$ cat src/rtl/adder_sum_accumulator_if.sv
// Handshake bundle between the upstream adder/consumer and the batch accumulator.
// The master side drives valid, c and sum_ready. The slave side returns the batch sum and status.
interface adder_sum_accumulator_if #(
  parameter int unsigned SUM_W = 12
);

  logic             valid;
  logic [6:0]       c;
  logic [SUM_W-1:0] sum_data;
  logic             sum_valid;
  logic             sum_ready;
  logic [3:0]       sample_cnt;
  logic             overrun;

  modport master (
    output valid, c, sum_ready,
    input  sum_data, sum_valid, sample_cnt, overrun
  );

  modport slave (
    input  valid, c, sum_ready,
    output sum_data, sum_valid, sample_cnt, overrun
  );

endinterface

$ cat src/rtl/adder_sum_accumulator.sv
// Sums NUM_SAMPLES consecutive adder results into one batch sum.
// The result is offered to a consumer through a valid/ready handshake, and a sticky overrun flag is kept.
module adder_sum_accumulator #(
  parameter int unsigned NUM_SAMPLES = 4,
  parameter int unsigned SUM_W       = 12
) (
  input  logic                   clk,
  input  logic                   reset,
  adder_sum_accumulator_if.slave bus
);

  localparam int unsigned C_W       = 7;
  localparam int unsigned CNT_W     = 4;
  localparam int unsigned MIN_SUM_W = C_W + $clog2(NUM_SAMPLES);
  localparam logic [CNT_W-1:0] LAST_CNT = CNT_W'(NUM_SAMPLES - 1);

  generate
    if (NUM_SAMPLES < 2 || NUM_SAMPLES > 16) begin : g_bad_num_samples
      $error("adder_sum_accumulator: NUM_SAMPLES must be in 2..16");
    end
    if (SUM_W < MIN_SUM_W) begin : g_bad_sum_w
      $error("adder_sum_accumulator: SUM_W too narrow for NUM_SAMPLES");
    end
  endgenerate

  typedef enum logic {ACC_IDLE = 1'b0, ACC_RUN  = 1'b1} acc_state_t;
  typedef enum logic {OUT_EMPTY = 1'b0, OUT_FULL = 1'b1} out_state_t;

  acc_state_t       r_acc_state;
  acc_state_t       w_acc_state_nxt;
  out_state_t       r_out_state;
  out_state_t       w_out_state_nxt;

  logic             r_valid_d;
  logic [SUM_W-1:0] r_acc;
  logic [CNT_W-1:0] r_sample_cnt;
  logic [SUM_W-1:0] r_sum_data;
  logic             r_sum_valid;
  logic             r_overrun;

  logic [SUM_W-1:0] w_acc_nxt;
  logic [CNT_W-1:0] w_sample_cnt_nxt;
  logic [SUM_W-1:0] w_sum_data_nxt;
  logic             w_sum_valid_nxt;
  logic             w_overrun_nxt;

  logic             w_sample;
  logic             w_last;
  logic             w_hs;
  logic [SUM_W-1:0] w_cand;

  // c belongs to the valid seen one cycle earlier, so the sample strike is the delayed strobe
  assign w_sample = r_valid_d;
  assign w_last   = w_sample && (r_sample_cnt == LAST_CNT);
  assign w_hs     = (r_out_state == OUT_FULL) && bus.sum_ready;
  assign w_cand   = r_acc + SUM_W'(bus.c);

  // State and datapath registers
  always_ff @(posedge clk) begin
    if (reset) begin
      r_acc_state  <= ACC_IDLE;
      r_out_state  <= OUT_EMPTY;
      r_valid_d    <= 1'b0;
      r_acc        <= '0;
      r_sample_cnt <= '0;
      r_sum_data   <= '0;
      r_sum_valid  <= 1'b0;
      r_overrun    <= 1'b0;
    end else begin
      r_acc_state  <= w_acc_state_nxt;
      r_out_state  <= w_out_state_nxt;
      r_valid_d    <= bus.valid;
      r_acc        <= w_acc_nxt;
      r_sample_cnt <= w_sample_cnt_nxt;
      r_sum_data   <= w_sum_data_nxt;
      r_sum_valid  <= w_sum_valid_nxt;
      r_overrun    <= w_overrun_nxt;
    end
  end

  // Next-state logic for both the accumulate side and the output side
  always_comb begin
    w_acc_state_nxt = r_acc_state;
    w_out_state_nxt = r_out_state;

    case (r_acc_state)
      ACC_IDLE: if (w_sample) w_acc_state_nxt = w_last ? ACC_IDLE : ACC_RUN;
      ACC_RUN:  if (w_last)   w_acc_state_nxt = ACC_IDLE;
      default:  w_acc_state_nxt = ACC_IDLE;
    endcase

    // A completion in FULL keeps the slot full, whether the new sum is taken or dropped
    case (r_out_state)
      OUT_EMPTY: if (w_last) w_out_state_nxt = OUT_FULL;
      OUT_FULL:  if (w_hs && !w_last) w_out_state_nxt = OUT_EMPTY;
      default:   w_out_state_nxt = OUT_EMPTY;
    endcase
  end

  // Datapath and registered-output next values
  always_comb begin
    w_acc_nxt        = r_acc;
    w_sample_cnt_nxt = r_sample_cnt;
    w_sum_data_nxt   = r_sum_data;
    w_overrun_nxt    = r_overrun;
    w_sum_valid_nxt  = (w_out_state_nxt == OUT_FULL);

    if (w_sample) begin
      if (w_last) begin
        w_acc_nxt        = '0;
        w_sample_cnt_nxt = '0;
      end else begin
        w_acc_nxt        = w_cand;
        w_sample_cnt_nxt = r_sample_cnt + CNT_W'(1);
      end
    end

    if (w_last && ((r_out_state == OUT_EMPTY) || w_hs)) begin
      w_sum_data_nxt = w_cand;
    end

    if (w_last && (r_out_state == OUT_FULL) && !bus.sum_ready) begin
      w_overrun_nxt = 1'b1;
    end
  end

  assign bus.sum_data   = r_sum_data;
  assign bus.sum_valid  = r_sum_valid;
  assign bus.sample_cnt = r_sample_cnt;
  assign bus.overrun    = r_overrun;

endmodule
$ cat src/flat_wrapper.sv
// flat-port wrapper written by rule: the top's interface ports become plain ports
module adder_sum_accumulator_flat 
#(
  parameter int unsigned NUM_SAMPLES = 4,
  parameter int unsigned SUM_W       = 12
)
  (clk, reset, bus_valid, bus_c, bus_sum_ready, bus_sum_data, bus_sum_valid, bus_sample_cnt, bus_overrun);
  adder_sum_accumulator_if #(.SUM_W(SUM_W)) bus_i ();
  input  logic clk;
  input  logic reset;
  input wire logic [$bits(bus_i.valid)-1:0] bus_valid;
  input wire logic [$bits(bus_i.c)-1:0] bus_c;
  input wire logic [$bits(bus_i.sum_ready)-1:0] bus_sum_ready;
  output wire logic [$bits(bus_i.sum_data)-1:0] bus_sum_data;
  output wire logic [$bits(bus_i.sum_valid)-1:0] bus_sum_valid;
  output wire logic [$bits(bus_i.sample_cnt)-1:0] bus_sample_cnt;
  output wire logic [$bits(bus_i.overrun)-1:0] bus_overrun;
  assign bus_i.valid = bus_valid;
  assign bus_i.c = bus_c;
  assign bus_i.sum_ready = bus_sum_ready;
  assign bus_sum_data = bus_i.sum_data;
  assign bus_sum_valid = bus_i.sum_valid;
  assign bus_sample_cnt = bus_i.sample_cnt;
  assign bus_overrun = bus_i.overrun;
  adder_sum_accumulator #(.NUM_SAMPLES(NUM_SAMPLES), .SUM_W(SUM_W)) u_core (.clk(clk), .reset(reset), .bus(bus_i));
endmodule
$ cat config.mk
export PLATFORM = ihp-sg13g2
export DESIGN_NAME = adder_sum_accumulator_flat
export DESIGN_NICKNAME = d
export VERILOG_FILES = /design/src/rtl/adder_sum_accumulator_if.sv /design/src/rtl/adder_sum_accumulator.sv /design/src/flat_wrapper.sv
export SDC_FILE = /design/constraint.sdc
export NUM_CORES = 1
export LEC_CHECK = 0
export BUFFER_PORTS_ARGS = -buffer_cell sg13g2_buf_2
export CAP_MARGIN = 10
export CORE_ASPECT_RATIO = 1.75
export CORE_UTILIZATION = 50
export CTS_CLUSTER_DIAMETER = 30
export DETAILED_ROUTE_END_ITERATION = 12
export PLACE_DENSITY = 0.72
export SLEW_MARGIN = 10
export SYNTH_ARGS = -nofsm -noshare
export SYNTH_HDL_FRONTEND = slang
export SYNTH_SLANG_ARGS = --single-unit
$ cat constraint.sdc
create_clock -name clk -period 2.3 [get_ports clk]
set_clock_uncertainty 0.2 [all_clocks]
set_input_delay 0.115 -clock clk [delete_from_list [all_inputs] [get_ports clk]]
set_output_delay 0.115 -clock clk [all_outputs]
set_load 0.02 [all_outputs]
==> run summary, run 1 <==
The run finished with clean final reports. The fraction of final layout cells with drive strength greater than 1 works out to 16.5%. Kind of end point of the critical path: a register. The run gives 0 as the number of max-fanout violations in the final report. The root buffer cell chosen for the clock tree is buf_4. The tools report the via count of the first global-routing pass as 1768. After synthesis the netlist holds a flip-flop and latch count of 31. Of all nets on the critical path, the largest fanout is 5.

Among all flip-flop cells after synthesis, the most frequent one is dfrbpq_1. The logs give 566 MHz for the timing-limited maximum frequency and 0 for the number of pins exceeding their max-slew limit in the final report. In this run the number of H-tree levels came out at 3.

In this run the horizontal extent of the chip is 98.3 um. The run gives 0 as the count of nets left with antenna violations after detail routing. The start of the worst register-to-register path was u_core.r_acc[1]$_SDFFE_PP0P_.

After technology mapping, the gate count stands at 230. The slew at the pin with the worst max-slew slack works out to 0.301 ns. Fraction of post-synthesis cell area in the top cell type by area: 43.4%. The destination of the worst register-to-register timing path is u_core.r_acc[11]$_SDFFE_PP0P_. For the final number of setup-violating endpoints, the log shows 0. Max-cap violations in this run came to 0.

The run gives 0 as the initial antenna violation count. The count of nets after finishing was 315; the number of rows created at floorplan was 28. The average cell area after synthesis is 15.2 sq um, and the clock-pin transition on the worst setup and hold timing paths is 0.03 ns. The count of synthesis-stage warnings from yosys was 1; the delay of the slowest cell on the worst path was 0.36 ns.

The run gives 382 as the count of filler cells inserted in the layout. 0 antenna diodes ended up in the layout. Detailed routing placed a total of 2.44 mm of wire on Metal3. Sorting the synthesized cells by how often they occur yields dfrbpq_1 (31), nor2_1 (28), nand2_1 (20). By area the synthesized netlist is led by dfrbpq_1 (43%), nor2_1 (5.8%), o21ai_1 (4.7%). Counting the buffers created by CTS gives 9. The tightest min-delay check is of the input port to register type.

The worst-case reg-to-reg path depth is 7, and the count of endpoints failing hold in the final timing report is 0. The reported leakage power was 169 nW; the number of vias per cell after detailed routing was 5.83. The die area was 0.0143 sq mm.

After layout, the worst path uses 76.8% of the clock period. The startpoint identified for the worst hold timing path is bus_c[5]. Detailed routing inserted a total of 1766 vias. The tools report the starting utilization of the core area as 52.6%. The worst setup path is launched from an input port.

Dividing the detail-routed wire length by the instance count gives 20.8 um. The signal on the critical path passes through dlygate4sd3_1, buf_2, a22oi_1, nor2_2, a221oi_1, a21oi_2, o21ai_1, a21o_1, nand3_1. The first global-routing pass estimated 10.6 mm of wire. The count of different cell masters after synthesis came out at 34. Metal2 layer wirelength in the final routing: 3.62 mm. The clock latency of the later-clocked register in the worst-skew pair is 0.22 ns, and the count of buffers from port buffering is 28. The critical path class is input port to register. The mux contribution to synthesized area is 0%. The worst setup path startpoint is bus_c[0]. The mapped netlist covers 0.00350 sq mm.

The number of primary I/O pins is 29. The run gives 0 as the number of remaining DRC errors. For flop-to-flop paths, the worst setup slack is 0.62 ns. During tapcell insertion the tool placed 0 well taps.

The number of buffers inserted by post-CTS setup repair came out at 0. STA puts the critical path data required time at 2.19 ns. At the end of routability-driven placement, the weighted congestion stood at 0.470. Total detailed-routing wirelength: 6.30 mm. The standard cell with the maximum stage delay on the critical path was dlygate4sd3_1.

After Yosys synthesis, XOR and XNOR cells account for 6.63% of the synthesized area. On the final layout, the worst hold slack is 0.0614 ns. The post-synthesis simple-gate area fraction came out at 30.1%. Counting every sink on the clock net gives 31. The height of the die came out at 146 um.

In the final timing run, aggregate negative setup slack is 0 ns. Entering global routing, the biggest net connects 9 pins. The smallest clock period supported by the final layout is computed as 1.77 ns.

Of the synthesized area, sequential elements account for 43.4%. The tools report the deepest clock path buffer count as 2. The complex-gate fraction of the synthesized area works out to 15.0%. The total overflow left after global routing is 0.

The overall routing resource usage came out at 6.82%. Along the worst hold path, the cell count comes to 4. Detailed routing placed a total of 247 um of wire on Metal4. TritonCTS built the clock tree. Data on the critical path arrives at its endpoint at 1.66 ns. The core box area is 0.00666 sq mm, and the power per standard cell area is 271 mW/mm^2.

The tightest slew margin relative to the limit was 88.0%. The placed wire-length estimate came out at 4.96 mm. Number of DRC markers after the initial detailed-route iteration: 209.

Setup repair after global routing left no endpoint under its margin. The cell type with the largest total area after synthesis is dfrbpq_1. VDD sags by at most 2660 uV. Leading cell type by number of instances after synthesis: dfrbpq_1. The highest metal layer with signal wires was Metal4. The number of detailed-routing iterations run before antenna repair was 4; the layout-stage area growth over the synthesis result was 18.3%. The worst hold path terminates at u_core.r_acc[5]$_SDFFE_PP0P_.

By area, the combinational part of the netlist is dominated by simple AND/OR/NAND/NOR gates.
[worst max-delay path: cells and delay by family]
kind / cells / cell delay (ns)
buffers and inverters: 2 / 0.46
AOI/OAI and AO/OA: 5 / 0.95
and+or+nand+nor: 2 / 0.15
[repair_timing]
action / CTS / global route
hold buffers: 4 / 0
hold endpoints to repair: 9 / 0
gates resized for setup: 0 / 0
[sequential cells by signal (all words and copies together) (netlist names)]
name,cells
u_core.bus.sample_cnt,4
u_core.r_out_state,1
u_core.bus.overrun,1
u_core.bus.sum_data,12
u_core.r_valid_d,1
u_core.r_acc,12
[worst max path at each step]
stage	endpoint	cells after the start
global route	u_core.r_acc[6]$_SDFFE_PP0P_	9
CTS	u_core.r_acc[6]$_SDFFE_PP0P_	9
global placement	u_core.r_acc[11]$_SDFFE_PP0P_	7
detailed placement	u_core.r_acc[11]$_SDFFE_PP0P_	7
floorplan	u_core.r_acc[11]$_SDFFE_PP0P_	7
finish	u_core.r_acc[6]$_SDFFE_PP0P_	9
[kinds of logic (layout without fill, tap and decap cells)]
family	after synthesis	in the layout
flip-flops	31	31
AO/OA/AOI/OAI	52	52
XOR/XNOR	16	16
other	1	31
buffers and inverters	19	62
AND/OR/NAND/NOR	111	111
[metal layers]
layer   track usage (%)  vias to the layer above
Metal5                0                        -
Metal4                0                        0
Metal3             9.41                       47
Metal2             18.8                      769
Metal1                -                      950
[metrics by stage]
stage	std cells	instance area, sq um	worst slack [ns]	util [%]	power (mW)
6_report	303	4140	0.533	62.3	1.12
5_1_grt	303	4140	0.381	62.3	1.17
4_1_cts	303	4140	0.559	62.3	1.13
2_1_floorplan	260	3720	0.817	-	0.831
3_5_place_dp	289	3940	0.651	59.2	0.856
3_3_place_gp	289	3940	0.663	59.2	0.856
[cell usage in the layout (no fill, tap or decap), types with 4 or more instances in the layout]
cell type and count:
a21oi_1 16, a22oi_1 11, and2_1 4, buf_1 13, buf_2 28, buf_4 9, dfrbpq_1 31, dlygate4sd3_1 4
inv_1 8, nand2_1 20, nand3_1 8, nand4_1 4, nor2_1 28, nor2_2 4, nor2b_1 7, nor3_1 5
nor4_1 7, o21ai_1 18, or3_1 4, tiehi 31, xnor2_1 9, xor2_1 7
[power by group]
part | total [mW] | switching (mW) | internal [mW]
Clock | 0.271 | 0.126 | 0.144
Combinational | 0.100 | 0.0607 | 0.0395
Sequential | 0.754 | 0.0108 | 0.743
[cell type report]
class	count	area, sq um	area share [%]
sequential	31	1520	36.6
tie	31	225	5.43
timing repair buffer	45	414	9.98
inverter	7	38.1	0.919
clock buffer	9	131	3.15
multi-input combinational	179	1810	43.7
clock inverter	1	5.44	0.131
Power figures use the tool's default switching activity.
==> run 2, diff against run 1 <==
--- a/config.mk
+++ b/config.mk
@@ -11,7 +11,7 @@
 export CORE_UTILIZATION = 50
 export CTS_CLUSTER_DIAMETER = 30
 export DETAILED_ROUTE_END_ITERATION = 12
-export PLACE_DENSITY = 0.72
+export PLACE_DENSITY = 0.75
 export SLEW_MARGIN = 10
 export SYNTH_ARGS = -nofsm -noshare
 export SYNTH_HDL_FRONTEND = slang
==> constraint.sdc (replaced) <==
create_clock -name clk -period 1.4 [get_ports clk]
set_clock_uncertainty 0.2 [all_clocks]
set_input_delay 0.07 -clock clk [delete_from_list [all_inputs] [get_ports clk]]
set_output_delay 0.07 -clock clk [all_outputs]
set_load 0.02 [all_outputs]
==> run 2 against run 1 <==
  * The run now ends with setup timing unresolved
  * Final cell count is 19% higher
  * Clock power is 88% higher
  * First-iteration DRC count is 3.8% lower
  * Total power is 74% higher
  * Global-route usage is 0.71 points higher
  * Largest power group unchanged
  * Sequential power is 63% higher
==> run summary, run 2 (synthesized netlist as in run 1, its figures left out) <==
The flow ran to the end, but the final reports show violations. The final reports fail on setup timing. For this run, the slowest stage of the critical path takes 0.20 ns.

The number of diodes came out at 0. Counting tap cells, the placed design contains a total of 329 instances. The routed layout has 1981 vias.

Among cell families on the critical path, the largest total delay comes from simple AND/OR/NAND/NOR gates. CTS saw 31 sinks. The instance area at placement was 0.00428 sq mm; the number of vias per cell after detailed routing was 5.50.

The congestion estimate from routability-driven global placement came to 0.476. TritonCTS built the clock tree. Power spread over the standard cell area amounts to 417 mW/mm^2.

The tree is rooted in a buf_4. The critical path crosses 8 cells after its start point. The clock-pin transition on the worst setup and hold timing paths is 0.04 ns, and the via count of the first global-routing pass is 1953. The core region is 0.00666 sq mm.

The final number of setup-violating endpoints is 15. At the end of the flow, the number of nets in the layout was 367. After detailed routing, the total wire length is 7.28 mm. The logs give 1.31 ns for the endpoint required time on the critical path and -0.0816 ns for the final worst setup slack. The run gives 0 as the count of nets left with antenna violations after detail routing. The most common library cell in the layout ignoring fill and taps was buf_1. The run gives 0.0143 sq mm as the die area. Biggest fanout along the worst timing path: 4. Kind of end point of the critical path: a register. The buffers plus inverters on the worst setup path came out at 1. The height of the die was 146 um. For this design the static power due to leakage is 145 nW. Setup repair after global routing could not meet its margin everywhere. The worst setup path is launched from a register. The first global-routing pass estimated 11.8 mm of wire.

The tightest slew margin relative to the limit came out at 92.0%. For the final routed database, the setup TNS stands at -0.578 ns. The count of buffers from port buffering is 28.

The worst hold path class is input port to register. IR analysis of the VDD net gives a maximum drop of 2580 uV. Across every metal layer, demand over resource in global routing totals 7.53%. The critical path class is register to register.

The die is 98.3 um wide. STA puts the critical path data arrival time at 1.39 ns. The post-route cell area came out at 0.00470 sq mm. During tapcell insertion the tool placed 0 well taps. Number of detailed-routing iterations run before antenna repair: 4. The initial antenna violation count is 0, and the timing-limited maximum frequency is 675 MHz.

The layout-stage area growth over the synthesis result works out to 34.0%. The minimum clock period came out at 1.48 ns. The tool flagged a number of max-cap violations equal to 0. The setup slack at placement was -0.106 ns.

The top cell types in the final layout, fill and taps aside, are buf_1 (57), buf_2 (38), tiehi (31). Cells fill 70.6% of the core in the end. For this run, the number of standard cells in the final layout without fillers is 360.

The final global-route overflow total is 0. Row generation in the floorplan step produced 28 rows. The final worst-path cycle share was 106%. The number of pins exceeding their max-slew limit in the final report came out at 0.

The largest net degree at the start of global routing is 9, and the fraction of final layout cells with drive strength greater than 1 is 21.9%. Count of endpoints failing hold in the final timing report: 0. The largest individual stage delay along the critical path comes from the cell dfrbpq_2. The placed wire-length estimate is 5.48 mm. The signal on the critical path passes through a22oi_1, buf_2, nor4_2, nor4_1, a21oi_2, xnor2_1, and4_1, or3_1. For this run, design rule violations remaining after detail routing come to 0.

For the worst flop-to-flop path, the logic depth is 8. The slew at the pin with the worst max-slew slack is 0.200 ns. During I/O placement, the number of pins put on the boundary was 29. The H-tree was split into 3 levels.

The number of clock buffers added by TritonCTS is 9. For the worst-skew pair, the clock arrives at the later sink with an insertion delay of 0.22 ns. Once the floorplan was initialized, standard cells occupied 52.6% of the core. The longest clock path from root to sink contains 2 buffers. The wire length per cell is 20.2 um, and the number of DRC markers after the initial detailed-route iteration is 201.

The tools report the number of max-fanout violations in the final report as 0. The worst hold path passes through 4 cells.
[run 2: what timing repair did]
action,CTS,global route
setup endpoints to repair,17,22
hold buffers,4,0
pin swaps,16,15
endpoints found under the hold margin,8,0
setup buffers,9,7
gates resized for setup,8,13
[run 2: metrics by stage]
| step | hold WS [ns] | power [mW] |
|---|---|---|
| detailed placement | 0.0251 | 1.44 |
| global placement | 0.0231 | 1.43 |
| global route | 0.0250 | 2.04 |
| floorplan | -0.0399 | 1.37 |
| finish | 0.0169 | 1.96 |
| CTS | 0.00815 | 1.96 |
[run 2: path summary, 6_finish.rpt]
check / start / end / slack (ns)
setup / recovery: u_core.r_acc[1]$_SDFFE_PP0P_ / u_core.bus.sum_data[5]$_SDFFE_PP0P_ / -0.08
hold / removal: bus_c[6] / u_core.r_acc[6]$_SDFFE_PP0P_ / 0.02
setup reg to reg: u_core.r_acc[1]$_SDFFE_PP0P_ / u_core.bus.sum_data[5]$_SDFFE_PP0P_ / -0.08
hold reg to reg: u_core.bus.overrun$_SDFFE_PP0P_ / u_core.bus.overrun$_SDFFE_PP0P_ / 0.10
[run 2: metal layers]
layer	GRT usage, %	routed length (um)	share of wire (%)
Metal4	0.664	719	9.9
Metal2	20.9	3980	55
Metal5	0	0	0
Metal3	9.75	2580	35
[run 2: layout make-up]
| class | count | area, sq um |
|---|---|---|
| clock buffer | 14 | 167 |
| clock inverter | 1 | 5.44 |
| fill | 341 | 1960 |
| inverter | 7 | 38.1 |
| multi-input combinational | 179 | 1870 |
| sequential | 31 | 1530 |
| tie | 31 | 225 |
| timing repair buffer | 97 | 858 |
[run 2: worst min-delay path: stages]
cell and delay [ns]:
buf_2 0.08, or4_1 0.09, a21o_1 0.10, nand3_1 0.06
[run 2: power breakdown]
group	internal, mW	switching [mW]
Combinational	0.0941	0.123
Sequential	1.22	0.0108
Clock	0.277	0.232
Total	1.59	0.366
==> run 3, diff against run 2 <==
--- a/config.mk
+++ b/config.mk
@@ -8,6 +8,7 @@
 export BUFFER_PORTS_ARGS = -buffer_cell sg13g2_buf_2
 export CAP_MARGIN = 10
 export CORE_ASPECT_RATIO = 1.75
+export CORE_MARGIN = 35
 export CORE_UTILIZATION = 50
 export CTS_CLUSTER_DIAMETER = 30
 export DETAILED_ROUTE_END_ITERATION = 12
==> run 3 against run 2 <==
  * Total power down 0.32%
  * Global-route usage down 3.2 points
  * Critical path depth up 1
  * Design area up 2.0%
  * Maximum frequency down 3.6%
  * Sequential share of layout area down 0.67 points
  * Largest power group unchanged
  * First-iteration DRC count down 2.0%
  * Register-to-register slack worse by 0.06 ns
  * Largest cell class unchanged
  * Combinational power about the same
  * The flow still finishes with violations (setup timing)
  * Setup slack worse by 0.056 ns
  * Core utilization up 1.4 points
==> run summary, run 3 (synthesized netlist as in run 1, its figures left out) <==
Entering global routing, the biggest net connects 9 pins. Dividing the detail-routed via count by the number of cells gives 5.50. The worst hold path class was input port to register.

The first global-routing pass estimated 11.8 mm of wire. TritonCTS built the clock tree. The run gives 0.482 as the weighted congestion at the end of routability-driven global placement.

Setup repair after global routing could not meet its margin everywhere. Dividing the detail-routed wire length by the instance count gives 21.5 um. In the final layout, the share of cells above drive strength 1 is 24.2%. The count of buffers added on input and output ports is 28. Buffers plus inverters on the worst setup path: 3. For this design, the slowest cell found on the critical path is dfrbpq_2.

The clock latency of the later-clocked register in the worst-skew pair is 0.23 ns. The startpoint identified for the worst register-to-register timing path is u_core.r_acc[1]$_SDFFE_PP0P_. The number of clock buffers added by TritonCTS is 9. The initialized floorplan defines 28 standard-cell rows.

The worst hold path depth is 4, and the starting utilization of the core area is 52.6%. Once detail routing completed, the nets flagged for antenna violations numbered 0. For flop-to-flop paths, the worst setup slack is -0.14 ns. The slew at the pin with the worst max-slew slack works out to 0.210 ns.

Via count of the first global-routing pass: 1898. In this run the power density over the cells is 408 mW/mm^2. Summed over all layers, the routed wires come to 7.71 mm. The count of filler cells inserted in the layout is 342.

The overall routing resource usage was 4.34%. The minimum clock period came out at 1.54 ns. After clock tree synthesis, the clock-pin slew on the worst setup and hold paths is 0.04 ns. For this run, the slowest stage of the critical path takes 0.21 ns. The tool flagged a number of max-cap violations equal to 0.

Leaving out fill and tap cells, the most frequent cell in the layout is buf_1. STA puts the critical path data arrival time at 1.44 ns. The run gives 197 as the number of DRC markers after the initial detailed-route iteration. Global routing finished with a remaining overflow of 0. 0 antenna diodes ended up in the layout.

Counting every sink on the clock net gives 31. The worst-case reg-to-reg path depth works out to 9. Broken down by cell family, the worst path's largest delay share belongs to compound AO/OA/AOI/OAI gates. Measured against its own limit, the worst slew margin works out to 91.6%. The tree is rooted in a buf_4.

The kind of end point of the critical path is a register. The final layout contains 366 nets. The critical path goes through nor2_2, o21ai_1, a221oi_1, buf_2, buf_1, a221oi_1, buf_2, xnor2_1, a21oi_1. The initial antenna violation count is 0, and the final worst-path cycle share is 110%.

The total power after layout came out at 1.95 mW. The critical path class is register to register. The placed wire-length estimate is 5.87 mm. After floorplanning, the core was sized to cover 0.00666 sq mm. The tools report the timing-limited maximum frequency as 650 MHz. The level count of the clock H-tree is 3, and the well tap count is 0. The number of pins exceeding their max-slew limit in the final report is 0.

The tools report the destination of the worst register-to-register timing path as u_core.bus.sum_data[7]$_SDFFE_PP0P_. For this run, design rule violations remaining after detail routing come to 0. The deepest clock path buffer count is 2, and the endpoint required time on the critical path is 1.30 ns.

The library cells used most frequently in the layout, excluding fill and tap cells, are buf_1 (53), buf_2 (39), tiehi (31). The launch point of the worst hold path was bus_c[5]. The run finished, with violations left. The routed layout has 1976 vias. The run gives 0 as the count of endpoints failing hold in the final timing report.

The largest vdd supply drop came out at 4360 uV. For the final number of setup-violating endpoints, the log shows 17. The analysis attributes to cell leakage a power of 139 nW. The element type at the critical path start was a register. The floorplan step defined a die boundary enclosing 0.0241 sq mm. The number of detailed-routing iterations run before antenna repair is 4. The floorplan step set the die width to 133 um. The number of max-fanout violations in the final report came out at 0.

The height of the die is 181 um, and the biggest fanout along the worst timing path is 4. The core occupancy in the finished layout was 71.9%. The final worst setup slack came out at -0.138 ns. The final reports fail on setup timing.

Compared with the post-synthesis result, the final layout area differs by 36.7%. In this run the worst setup path begins at u_core.r_acc[1]$_SDFFE_PP0P_. 29 I/O pins were placed. The path with the worst hold slack has its endpoint at u_core.r_acc[5]$_SDFFE_PP0P_.
-- run 3: cell type report --
cell class / instances / area (sq um) / share of cell area (%)
clock buffers: 14 / 167 / 3.49
clock inverters: 1 / 5.44 / 0.114
inverters: 7 / 38.1 / 0.796
multi-input cells: 179 / 1910 / 39.9
flip-flops and latches: 31 / 1530 / 31.9
tie cells: 31 / 225 / 4.70
repair buffers: 96 / 914 / 19.1
-- run 3: how the worst max path moves through the flow --
| stage | endpoint | slack, ns | cells after the start |
|---|---|---|---|
| 2_1_floorplan | u_core.bus.sum_data[5]$_SDFFE_PP0P_ | -0.06 | 7 |
| 3_3_place_gp | u_core.r_acc[5]$_SDFFE_PP0P_ | -0.05 | 8 |
| 3_5_place_dp | u_core.r_acc[5]$_SDFFE_PP0P_ | -0.1 | 8 |
| 4_1_cts | u_core.r_acc[5]$_SDFFE_PP0P_ | -0.08 | 8 |
| 5_1_grt | u_core.bus.sum_data[7]$_SDFFE_PP0P_ | -0.21 | 9 |
| 6_report | u_core.bus.sum_data[7]$_SDFFE_PP0P_ | -0.14 | 9 |
-- run 3: through the flow --
stage / instance area (sq um) / std cells / setup WS (ns) / setup TNS, ns / hold slack (ns)
after floorplan: 3730 / 260 / -0.0632 / -0.291 / -0.0399
after global placement: 4280 / 330 / -0.0547 / -0.373 / 0.0239
after detailed placement: 4280 / 330 / -0.0954 / -0.794 / 0.0257
after CTS: 4570 / 351 / -0.0793 / -0.575 / 0.00545
after global routing: 4790 / 359 / -0.208 / -2.89 / 0.0211
final: 4790 / 359 / -0.138 / -1.38 / 0.0209
-- run 3: where the power goes --
part           internal (mW)  switching, mW  total (mW)
Clock                  0.277          0.226       0.503
Sequential              1.22         0.0108        1.23
Combinational         0.0936          0.123       0.217
Total                   1.59          0.360        1.95
-- run 3: routing by layer --
metal | wire (um) | up-vias | GRT usage, %
Metal1 | - | 1055 | -
Metal2 | 4440 | 852 | 11.7
Metal3 | 2780 | 69 | 5.91
Metal4 | 482 | 0 | 0.311
Metal5 | 0 | - | 0
-- run 3: repair_timing --
action,in CTS,in global routing
endpoints found under the setup margin,17,23
setup buffers,3,9
hold endpoints to repair,8,0
gates resized for setup,8,19
pin swaps,17,19
hold buffers,3,0
-- run 3: worst min-delay path, delay by kind of cell --
kind,cells,cell delay [ns]
buffers and inverters,1,0.07
and+or+nand+nor,2,0.16
xor gates and xnor gates,1,0.11
